File: src/rtl/serial_adder_pkg.sv
`default_nettype none
// ============================================================================
//  Module   : serial_adder_pkg
//  Purpose  : Shared definitions for the bit-serial adder: FSM state
//             encodings and the legal operand-width range.
//  Revision : 1.0  initial release
// ============================================================================
package serial_adder_pkg;

    typedef enum logic [1:0] {
        ST_IDLE = 2'd0,
        ST_RUN  = 2'd1,
        ST_DONE = 2'd2
    } state_t;

    localparam int WIDTH_MIN = 1;
    localparam int WIDTH_MAX = 64;

endpackage
`default_nettype wire

File: src/rtl/full_adder.sv
`default_nettype none
// ============================================================================
//  Module   : full_adder
//  Purpose  : Single-bit combinational full adder cell.
//  Ports    : a, b  - addend bits
//             c     - carry in
//             sum   - a ^ b ^ c
//             carry - carry out
//  Revision : 1.0  initial release
// ============================================================================
module full_adder (
    input  logic a,
    input  logic b,
    input  logic c,
    output logic sum,
    output logic carry
);

    assign sum   = a ^ b ^ c;
    assign carry = (a & b) | (c & (a ^ b));

endmodule
`default_nettype wire

File: src/rtl/serial_adder.sv
`default_nettype none
// ============================================================================
//  Module   : serial_adder
//  Purpose  : Bit-serial WIDTH-bit adder. Captures two operands and a carry
//             in on an accepted start, then pushes one bit pair per clock,
//             LSB first, through a single full_adder cell with the carry held
//             in a flop. Publishes {cout,sum} = op_a + op_b + cin with a
//             one-cycle done pulse.
//  Ports    : clk    - clock, rising edge
//             rst_n  - asynchronous active-low reset
//             start  - request, sampled only in IDLE or DONE
//             op_a   - operand A (captured on accepted start)
//             op_b   - operand B (captured on accepted start)
//             cin    - carry in (captured on accepted start)
//             busy   - high while the addition is running
//             done   - one-cycle pulse when sum/cout are updated
//             sum    - registered result, held until next completion
//             cout   - registered carry out, held until next completion
//  Revision : 1.0  initial release
// ============================================================================
module serial_adder
    import serial_adder_pkg::*;
#(
    parameter int WIDTH = 8
) (
    input  logic             clk,
    input  logic             rst_n,
    input  logic             start,
    input  logic [WIDTH-1:0] op_a,
    input  logic [WIDTH-1:0] op_b,
    input  logic             cin,
    output logic             busy,
    output logic             done,
    output logic [WIDTH-1:0] sum,
    output logic             cout
);

    localparam int CNT_W = $clog2(WIDTH + 1);
    localparam logic [CNT_W-1:0] c_cnt_last = CNT_W'(WIDTH - 1);

    generate
        if (WIDTH < WIDTH_MIN || WIDTH > WIDTH_MAX) begin : g_width_check
            $error("serial_adder: WIDTH out of range");
        end
    endgenerate

    state_t             r_state;
    state_t             w_state_next;

    logic [WIDTH-1:0]   r_a_sh;
    logic [WIDTH-1:0]   r_b_sh;
    logic [WIDTH-1:0]   r_res_sh;
    logic               r_c_q;
    logic [CNT_W-1:0]   r_cnt;
    logic [WIDTH-1:0]   r_sum;
    logic               r_cout;

    logic               w_accept;
    logic               w_last;
    logic               w_fa_sum;
    logic               w_fa_carry;
    logic [WIDTH-1:0]   w_res_next;

    // Requests are only honoured when no addition is in flight; DONE counts
    // as free so a held start gives back-to-back operation.
    assign w_accept = start && (r_state == ST_IDLE || r_state == ST_DONE);
    assign w_last   = (r_cnt == c_cnt_last);

    full_adder u_fa (
        .a     (r_a_sh[0]),
        .b     (r_b_sh[0]),
        .c     (r_c_q),
        .sum   (w_fa_sum),
        .carry (w_fa_carry)
    );

    // New sum bit enters at the MSB; after WIDTH shifts bit 0 has reached
    // the LSB position. A one-bit adder has nothing to shift down.
    generate
        if (WIDTH == 1) begin : g_res_w1
            assign w_res_next = w_fa_sum;
        end else begin : g_res_wn
            assign w_res_next = {w_fa_sum, r_res_sh[WIDTH-1:1]};
        end
    endgenerate

    always_ff @(posedge clk or negedge rst_n) begin
        if (!rst_n) begin
            r_state <= ST_IDLE;
        end else begin
            r_state <= w_state_next;
        end
    end

    always_comb begin
        w_state_next = r_state;
        busy         = 1'b0;
        done         = 1'b0;
        case (r_state)
            ST_IDLE: begin
                if (start) begin
                    w_state_next = ST_RUN;
                end
            end
            ST_RUN: begin
                busy = 1'b1;
                if (w_last) begin
                    w_state_next = ST_DONE;
                end
            end
            ST_DONE: begin
                done         = 1'b1;
                w_state_next = start ? ST_RUN : ST_IDLE;
            end
            default: begin
                w_state_next = ST_IDLE;
            end
        endcase
    end

    always_ff @(posedge clk or negedge rst_n) begin
        if (!rst_n) begin
            r_a_sh   <= '0;
            r_b_sh   <= '0;
            r_res_sh <= '0;
            r_c_q    <= 1'b0;
            r_cnt    <= '0;
            r_sum    <= '0;
            r_cout   <= 1'b0;
        end else if (w_accept) begin
            r_a_sh   <= op_a;
            r_b_sh   <= op_b;
            r_c_q    <= cin;
            r_cnt    <= '0;
            r_res_sh <= '0;
        end else if (r_state == ST_RUN) begin
            r_res_sh <= w_res_next;
            r_a_sh   <= r_a_sh >> 1;
            r_b_sh   <= r_b_sh >> 1;
            r_c_q    <= w_fa_carry;
            r_cnt    <= r_cnt + CNT_W'(1);
            // Outputs only move on the final shift so no partial result
            // is ever visible.
            if (w_last) begin
                r_sum  <= w_res_next;
                r_cout <= w_fa_carry;
            end
        end
    end

    assign sum  = r_sum;
    assign cout = r_cout;

endmodule
`default_nettype wire

File: config.mk
export PLATFORM = asap7
export DESIGN_NAME = serial_adder
export DESIGN_NICKNAME = d
export VERILOG_FILES = /design/src/rtl/serial_adder_pkg.sv /design/src/rtl/full_adder.sv /design/src/rtl/serial_adder.sv
export SDC_FILE = /design/constraint.sdc
export NUM_CORES = 1
export LEC_CHECK = 0
export ABC_AREA = 1
export BUFFER_PORTS_ARGS = -buffer_cell BUFx2_ASAP7_75t_R
export CORE_MARGIN = 1.5
export CORE_UTILIZATION = 40
export CORNER = TC
export CTS_BUF_LIST = BUFx2_ASAP7_75t_R BUFx4_ASAP7_75t_R BUFx8_ASAP7_75t_R
export CTS_CLUSTER_SIZE = 20
export DETAILED_ROUTE_END_ITERATION = 7
export PLACE_DENSITY = 0.63
export SYNTH_ARGS = -nofsm -noshare
export SYNTH_HDL_FRONTEND = slang
export SYNTH_SLANG_ARGS = --single-unit
File: constraint.sdc
# times in ps, capacitances in fF
create_clock -name clk -period 260 [get_ports clk]
set_input_delay 26 -clock clk [delete_from_list [all_inputs] [get_ports clk]]
set_output_delay 26 -clock clk [all_outputs]
set_load 5 [all_outputs]
==> flow_summary.ini, run 1 <==
[pwr]
p_leak_uw = 0.02182
powerDensity_mw_per_mm2 = 25340
ir_worst_vdd_mv = 5.634

[flow_run]
cap_violations = 0

[layout]
layout.nets = 289
drive_gt1_frac = 0.3197
instances_no_fill = 329
area_growth_pct = 25.28
antenna_cells = 0

[timing]
setup_viol = 0
worst_slew_pin_slew_ps = 173.1
hold_viol = 6
fmax_mhz = 4090
drv_slew = 0
clock_skew_ps = 5.599
hold-worst-slack_ps = -1.813
grt_setup_unrepaired = no
slew_headroom = 0.4590
fin_crit_ps = 244.5
finalCritPeriodShare = 0.9405
setup_tns_ps = 0

[synthesis]
ys_types = 27
synthXorXnorAreaFrac = 0
synth_comb_area_leader = compound AO/OA/AOI/OAI gates
synth_compound_area_frac = 0.2339
yosysWarnings = 1
synthCells = 174
yosys.area_share.simple = 0.1563
avgSynthCellArea_um2 = 0.1641
ys_seq_elements = 39
seq_area_frac_synth = 0.5179
netlist_area_um2 = 28.55
synth-adder-area-share = 0.007150

[clock_network]
cts_tree = built
clock-sinks = 39
htree_levels = 2
cts-root-buf = BUFx2
cts_made_buffers = 5
cts_buffer_depth = 2
clk_pin_slew_ps = 37
clock_latency_ps = 54

[floorplanning]
core_um2 = 68.23
rows = 30
die_h_um = 11.45
chipWidth_um = 11.45
io_pins = 31
die_area_um2 = 131.1
start_util = 0.4184

[placed_design]
dp.cells = 301
post-dp-hpwl_um = 351.5
place_congestion = 0.5079
numPortBuffers = 30

[outcome]
violations = hold timing
status = finished with violations

[routing]
wl_m2_um = 194
dr.first_iter.drc_count = 87
routedWlPerCell_um = 1.471
drt-pass1-iter-count = 4
postRouteAntennaNets = 0
wl_m4_um = 30
routed_wl_um = 484
drc = 0
vias = 1839
vias_per_cell = 5.590
wl_m3_um = 236

[setup_path]
criticalPathCategory = reg2out
critPathCaptureType = output port
endpoint = busy
cp-start-kind = flip-flop
critPathLaunch = r_state[1]$_DFFE_PN0P_
reg2regPathDepth = 5
r2r_setup_slack_ps = 22
crit_chain = INVx2, NOR2x2, BUFx6f, BUFx3
crit_fanout = 14
r2r_end = r_a_sh[2]$_DFFE_PN0P_
critPathRequiredTime_ps = 234
r2r_start = r_state[0]$_DFFE_PN0P_
worstPathArrival_ps = 219
cpMaxStageDelayCell = DFFASRHQNx1
critical-path-max-stage-delay_ps = 73

[global_route]
grt_max_degree = 40
grt_pass1_wl_um = 825
grt.overflow.total = 0
grt_pass1_vias = 1814
grt_usage = 0.04738

[min_path]
hold_path.class = in2async
==> flip-flops by register name, summed over array words and instances (netlist names) <==
signal    count
r_res_sh      7
r_c_q         1
r_a_sh        8
r_state       2
r_cnt         4
sum           8
cout          1
r_b_sh        8
==> critical path: cells and delay by family, from the launching register on <==
family	cells	cell delay, ps
buffers and inverters	3	73
flip-flops	1	73
AND/OR/NAND/NOR	1	16
==> per-stage QoR <==
stage / instance area (µm²) / utilization / setup slack (ps) / hold slack [ps] / power (µW)
final: 35.76 / 0.5241 / 15.47 / -1.813 / 906.3
after global placement: 33.62 / 0.4927 / 30.53 / 51.63 / 816.4
after detailed placement: 33.62 / 0.4927 / 27.12 / 51.11 / 819.5
after CTS: 35.65 / 0.5224 / 2.268 / 0.4156 / 911.0
after floorplan: 30.21 / - / 37.13 / 4.837 / 759.8
after global routing: 35.76 / 0.5241 / 3.391 / 0.03073 / 945.3
==> report_power, final <==
part / internal, µW / switching [µW]
Clock: 26.3 / 58.8
Combinational: 189 / 292
Sequential: 282 / 57.3
Total: 498 / 408
==> layout make-up <==
type                            count  area (µm²)
Fill cell                         392       32.47
Tap cell                           60       1.750
Timing Repair Buffer               56       4.330
Multi-Input combinational cell    102       11.34
Clock buffer                        6      0.4374
Clock inverter                      2      0.1458
Inverter                           25       1.268
Tie cell                           39       1.706
Sequential cell                    39       14.78
==> worst min-delay path by stage <==
stage	startpoint	end	slack, ps	cells past startpoint
finish	rst_n	sum[5]$_DFFE_PN0P_	-2	1
global route	op_a[0]	r_a_sh[0]$_DFFE_PN0P_	0.03	4
CTS	rst_n	sum[5]$_DFFE_PN0P_	0.4	1
detailed placement	op_a[0]	r_a_sh[0]$_DFFE_PN0P_	51	3
global placement	op_a[3]	r_a_sh[3]$_DFFE_PN0P_	52	3
floorplan	rst_n	cout$_DFFE_PN0P_	5	0
==> synth_stat cells (all sizes together) <==
library cell,count,share of area
OR3,11,0.034
AND3,1,0.0036
OAI22,7,0.036
TIEHI,1,0.0015
NAND2,12,0.039
DFFASRHQN,39,0.52
AND2,2,0.0082
NAND3,3,0.017
INV,25,0.044
OAI21,33,0.13
AO21,1,0.0031
FA,1,0.0072
BUF,7,0.039
AO22,2,0.0092
NOR2,16,0.055
OA21,10,0.036
AOI22,3,0.015
==> kinds of logic after synthesis <==
logic type / after synthesis
adders and majority gates: 1
other: 1
buffers and inverters: 32
and+or+nand+nor: 45
DFF: 39
AOI/OAI and AO/OA: 56
==> per-layer routing <==
layer	global-route usage	up-vias	part of all wire
M4	0.01733	25	0.062
M1	-	718	-
M6	0	0	0
M7	0	-	0
M5	0.01726	2	0.045
M2	0.1028	1028	0.40
M3	0.09393	66	0.49
==> layout by cell type, fill, tap and decap left out, drive strengths merged <==
cell / Yosys / routed
AND2: 2 / 2
OAI21: 33 / 33
OAI22: 7 / 7
DFFASRHQN: 39 / 39
BUF: 7 / 62
TIEHI: 1 / 39
AOI22: 3 / 3
AND3: 1 / 1
AO22: 2 / 2
NOR2: 16 / 16
AO21: 1 / 1
NAND2: 12 / 12
FA: 1 / 1
NAND3: 3 / 3
OR3: 11 / 11
INV: 25 / 27
OA21: 10 / 10
==> timing repair <==
action / 4_1_cts / 5_1_grt
endpoints found under the hold margin: 17 / 1
hold buffers: 17 / 1
setup endpoints to repair: 1 / 1
gates resized for setup: 1 / 2
setup buffers: 2 / 0
Note: power is estimated with default switching activity, not from simulation.
==> run 2, diff against run 1 <==
Settings changed: PLACE_DENSITY 0.63 to 0.68.
==> run 2 against run 1 <==
  * Clock power up 10%
  * Largest cell class unchanged
  * Largest power group unchanged
  * Sequential cell count did not move
  * Critical path type unchanged
  * The flow still finishes with violations (hold timing)
  * First-iteration DRC count down 63%
  * Maximum frequency grew 0.93%
  * Critical endpoint is now done
  * Clock-buffer cell count is the same
  * Register-to-register slack lost 3 ps
  * Total power is 2.9% higher
  * Worst hold slack better by 1.3 ps
==> flow_summary.ini, run 2 (synthesis gave the netlist of run 1 again) <==
[timing]
fin_crit_ps = 242.3
fmax_mhz = 4128
clock_skew_ps = 7.302
setup_tns_ps = 0
setup_viol = 0
hold_viol = 1
grt_setup_unrepaired = no
slew_headroom = 0.4515
worst_slew_pin_slew_ps = 175.5
finalCritPeriodShare = 0.9318
timing.final.ws_setup_ps = 17.73
drv_slew = 0
hold-worst-slack_ps = -0.5006

[clock_network]
cts_tree = built
cts_buffer_depth = 2
clock-sinks = 39
clock_latency_ps = 55
cts_made_buffers = 5
clk_pin_slew_ps = 34
htree_levels = 2
cts-root-buf = BUFx2

[setup_path]
worstPathArrival_ps = 216
critical-path-max-stage-delay_ps = 76
crit_chain = BUFx3, INVx2, NOR2x1, BUFx2
path_buf_inv = 3
criticalPathCategory = reg2out
cpMaxStageDelayCell = DFFASRHQNx1
critPathRequiredTime_ps = 234
cp-start-kind = flip-flop
critPathCaptureType = output port
cpLargestDelayFamily = flip-flops
crit_fanout = 5

[min_path]
hold_path.class = in2async

[layout]
multi_input_area_um2 = 11.34
final_cell_mix = BUFx2, DFFASRHQNx1, TIEHIx1
regArea_um2 = 14.78
fin_area_um2 = 35.94
layout.nets = 290
final_common_cell = BUFx2
drive_gt1_frac = 0.3222
area_growth_pct = 25.89
antenna_cells = 0
num-fill-cells = 400

[placed_design]
dp_slack_ps = 20.51
post-dp-hpwl_um = 372.9
place_area_um2 = 33.77
numPortBuffers = 30
place_congestion = 0.5113

[floorplanning]
core_um2 = 68.23
die_area_um2 = 131.1
rows = 30
io_pins = 31
die_h_um = 11.45
chipWidth_um = 11.45
start_util = 0.4184

[global_route]
grt_usage = 0.04872
grt_max_degree = 40
grt_pass1_vias = 1856
grt.overflow.total = 0
grt_pass1_wl_um = 842

[flow_run]
cap_violations = 0

[routing]
vias = 1882
vias_per_cell = 5.703
dr.first_iter.drc_count = 32
postRouteAntennaNets = 0
drt-pass1-iter-count = 3
drc = 0
routed_wl_um = 504
routedWlPerCell_um = 1.527

[pwr]
p_leak_uw = 0.02207
powerDensity_mw_per_mm2 = 25950
ir_worst_vdd_mv = 4.721

[outcome]
violations = hold timing
status = finished with violations
[run 2: cell types whose count changed in the layout (fill, tap and decap cells not counted)]
cell   before  now
BUFx3       7    8
INVx3       1    2
BUFx8       0    1
BUFx2      53   52
INVx4       2    1
[run 2: what timing repair did]
action / in CTS / in global routing
setup buffers: 3 / 0
hold buffers: 17 / 0
hold endpoints to repair: 17 / 0
endpoints found under the setup margin: 1 / 0
resized for setup: 0 / 0
[run 2: final timing paths]
path	startpoint	to	slack, ps	cells past startpoint
setup / recovery	r_state[0]$_DFFE_PN0P_	done	18	4
hold / removal	rst_n	sum[7]$_DFFE_PN0P_	-0.5	1
setup reg to reg	r_state[0]$_DFFE_PN0P_	sum[7]$_DFFE_PN0P_	19	6
hold reg to reg	r_cnt[3]$_DFFE_PN0P_	r_cnt[3]$_DFFE_PN0P_	54	1
max in group asynchronous	rst_n	r_a_sh[6]$_DFFE_PN0P_	223	1
min in group clk	op_b[0]	r_b_sh[0]$_DFFE_PN0P_	1	4
[run 2: where the power goes]
| group | total (µW) | internal [µW] | switching, µW |
|---|---|---|---|
| Clock | 93.6 | 35.0 | 58.6 |
| Combinational | 500 | 199 | 300 |
| Sequential | 339 | 282 | 56.9 |
| Total | 933 | 517 | 416 |
[run 2: layout make-up]
class,instances,share of cell area
multi-input combinational,102,0.3156
timing repair buffer,57,0.1229
clock buffer,6,0.01501
inverter,25,0.03529
clock inverter,2,0.003651
tap,60,0.04868
tie,39,0.04746
sequential,39,0.4114
[run 2: per-stage QoR]
stage                     power [µW]  utilization  hold slack [ps]  instances
after floorplan                759.8            -            4.837        212
after global placement         829.1       0.4949            51.74        302
after detailed placement       835.6       0.4949            51.97        302
after CTS                      937.5       0.5267            1.316        330
after global routing           969.5       0.5267           0.9575        330
final                          932.7       0.5267          -0.5006        330
[run 2: layer usage]
layer	vias to the layer above	wire, µm	global-route usage
M1	720	-	-
M6	0	0	0
M4	22	36	0.01494
M5	0	27	0.02158
M3	91	252	0.09576
M2	1049	187	0.1061
M7	-	0	0
==> run 3, diff against run 2 <==
Settings changed: CELL_PAD_IN_SITES_DETAIL_PLACEMENT from default to 0, CELL_PAD_IN_SITES_GLOBAL_PLACEMENT from default to 1, CORE_ASPECT_RATIO from default to 1.4, CORE_MARGIN 1.5 to default, PLACE_DENSITY 0.68 to 0.78.
==> run 3 against run 2 <==
  * Sequential share of layout area down 0.43 points
  * Sequential cell count unchanged
  * Largest cell class unchanged
  * The flow now finishes without violations
  * Utilization up 0.15 points
  * Cell count up 3.3%
  * Highest routed layer unchanged
  * First-iteration DRC count down 31%
  * Clock power up 14%
  * Via count up 1.5%
  * Routed wire length up 2.6%
  * Maximum frequency down 3.7%
  * Register-to-register slack about the same
==> flow_summary.ini, run 3 (synthesis gave the netlist of run 1 again) <==
[outcome]
status = complete, no violations

[min_path]
min-delay-start = op_b[0]
hold_path.class = in2reg

[clock_network]
cts_buffer_depth = 2
cts-root-buf = BUFx2
clock_latency_ps = 54
htree_levels = 2
clock-sinks = 39
clk_pin_slew_ps = 38
cts_made_buffers = 5
cts_tree = built

[pwr]
power.share.switching = 0.4459
p_leak_uw = 0.02214
internal-power_uw = 518.1
clock_power_share = 0.114
powerDensity_mw_per_mm2 = 25750
combPwrFrac = 0.520
power_switching_uw = 417.0
seq_power_share = 0.366
ir_worst_vdd_mv = 5.315

[setup_path]
r2r_setup_slack_ps = 18
cp-start-kind = flip-flop
critPathRequiredTime_ps = 234
crit_fanout = 14
critPathLaunch = r_state[1]$_DFFE_PN0P_
worstPathArrival_ps = 226
critPathCaptureType = output port
r2r_start = r_state[0]$_DFFE_PN0P_
criticalPathCategory = reg2out

[floorplanning]
start_util = 0.4152
io_pins = 31
core_um2 = 68.76
die_h_um = 12.00
rows = 36
die_area_um2 = 109.6
chipWidth_um = 9.139

[placed_design]
place_area_um2 = 33.97
dp.cells = 313
dp_slack_ps = 22.25
numPortBuffers = 30
post-dp-hpwl_um = 379.4
place_congestion = 0.5326

[layout]
area_growth_pct = 27.22
regArea_um2 = 14.78
multi_input_area_um2 = 11.34
antenna_cells = 0
final_common_cell = BUFx2
num-fill-cells = 352
drive_gt1_frac = 0.3197
layout.nets = 289
final_cell_mix = BUFx2, DFFASRHQNx1, TIEHIx1
instances_no_fill = 341
fin_area_um2 = 36.32

[global_route]
grt_max_degree = 40
grt_pass1_vias = 1872
grt_pass1_wl_um = 882
grt.overflow.total = 0
grt_usage = 0.06198

[routing]
wl_m2_um = 202
drt-pass1-iter-count = 4
dr.first_iter.drc_count = 22
routed_wl_um = 517
wl_m3_um = 268
routedWlPerCell_um = 1.516
wl_m4_um = 25
drc = 0
postRouteAntennaNets = 0
vias_per_cell = 5.601
vias = 1910
top_layer = M5

[timing]
drv_slew = 0
worst_slew_pin_slew_ps = 178.6
timing.final.ws_setup_ps = 8.370
hold-worst-slack_ps = 2.473
fin_crit_ps = 251.6
grt_setup_unrepaired = no
slew_headroom = 0.4417
setup_viol = 0
fmax_mhz = 3974
finalCritPeriodShare = 0.9678
setup_tns_ps = 0
clock_skew_ps = 6.352
hold_viol = 0

[flow_run]
cap_violations = 0
[run 3: cell count changes in the layout (fill, tap and decap cells not counted), sizes merged]
cell / before / now
INV: 27 / 26
[run 3: worst paths after layout]
kind,endpoint,depth (start not counted)
min in group asynchronous,r_a_sh[1]$_DFFE_PN0P_,2
setup reg to reg,r_res_sh[7]$_DFFE_PN0P_,5
hold reg to reg,r_c_q$_DFFE_PN0P_,1
setup / recovery,busy,4
hold / removal,r_b_sh[0]$_DFFE_PN0P_,4
max in group asynchronous,sum[1]$_DFFE_PN0P_,2
[run 3: repair_timing]
action	CTS	global route
hold buffers	17	1
endpoints found under the setup margin	1	1
hold endpoints to repair	17	4
pin swaps	0	0
setup buffers	2	0
resized for setup	1	1
[run 3: final cells by class]
| type | count | area share |
|---|---|---|
| Timing Repair Buffer | 56 | 0.1188 |
| Tap cell | 72 | 0.05781 |
| Inverter | 25 | 0.03493 |
| Clock buffer | 7 | 0.01967 |
| Tie cell | 39 | 0.04697 |
| Multi-Input combinational cell | 102 | 0.3123 |
| Sequential cell | 39 | 0.4071 |
| Clock inverter | 1 | 0.002409 |
[run 3: through the flow]
step	total power, µW	util
2_1_floorplan	759.8	-
3_3_place_gp	819.3	0.4941
3_5_place_dp	823.6	0.4941
4_1_cts	937.4	0.5267
5_1_grt	972.4	0.5282
6_report	935.1	0.5282
[run 3: metal layers]
layer  vias to the layer above  global-route usage
M5                           0             0.02477
M2                        1104              0.1317
M1                         718                   -
M4                          20             0.01710
M3                          68              0.1286
M6                           0                   0
M7                           -                   0
[run 3: power by group through the flow]
stage                     clock, µW  combinational (µW)  sequential [µW]
final                           107                 486              342
after global routing            113                 511              348
after CTS                       108                 486              343
after detailed placement          0                 471              353
after global placement            0                 468              352
after floorplan                   0                 416              344
[run 3: critical path, stage by stage (launching register included)]
cell and delay (ps):
DFFASRHQNx1 71, INVx2 21, NOR2x2 18, BUFx6f 28, BUFx2 31
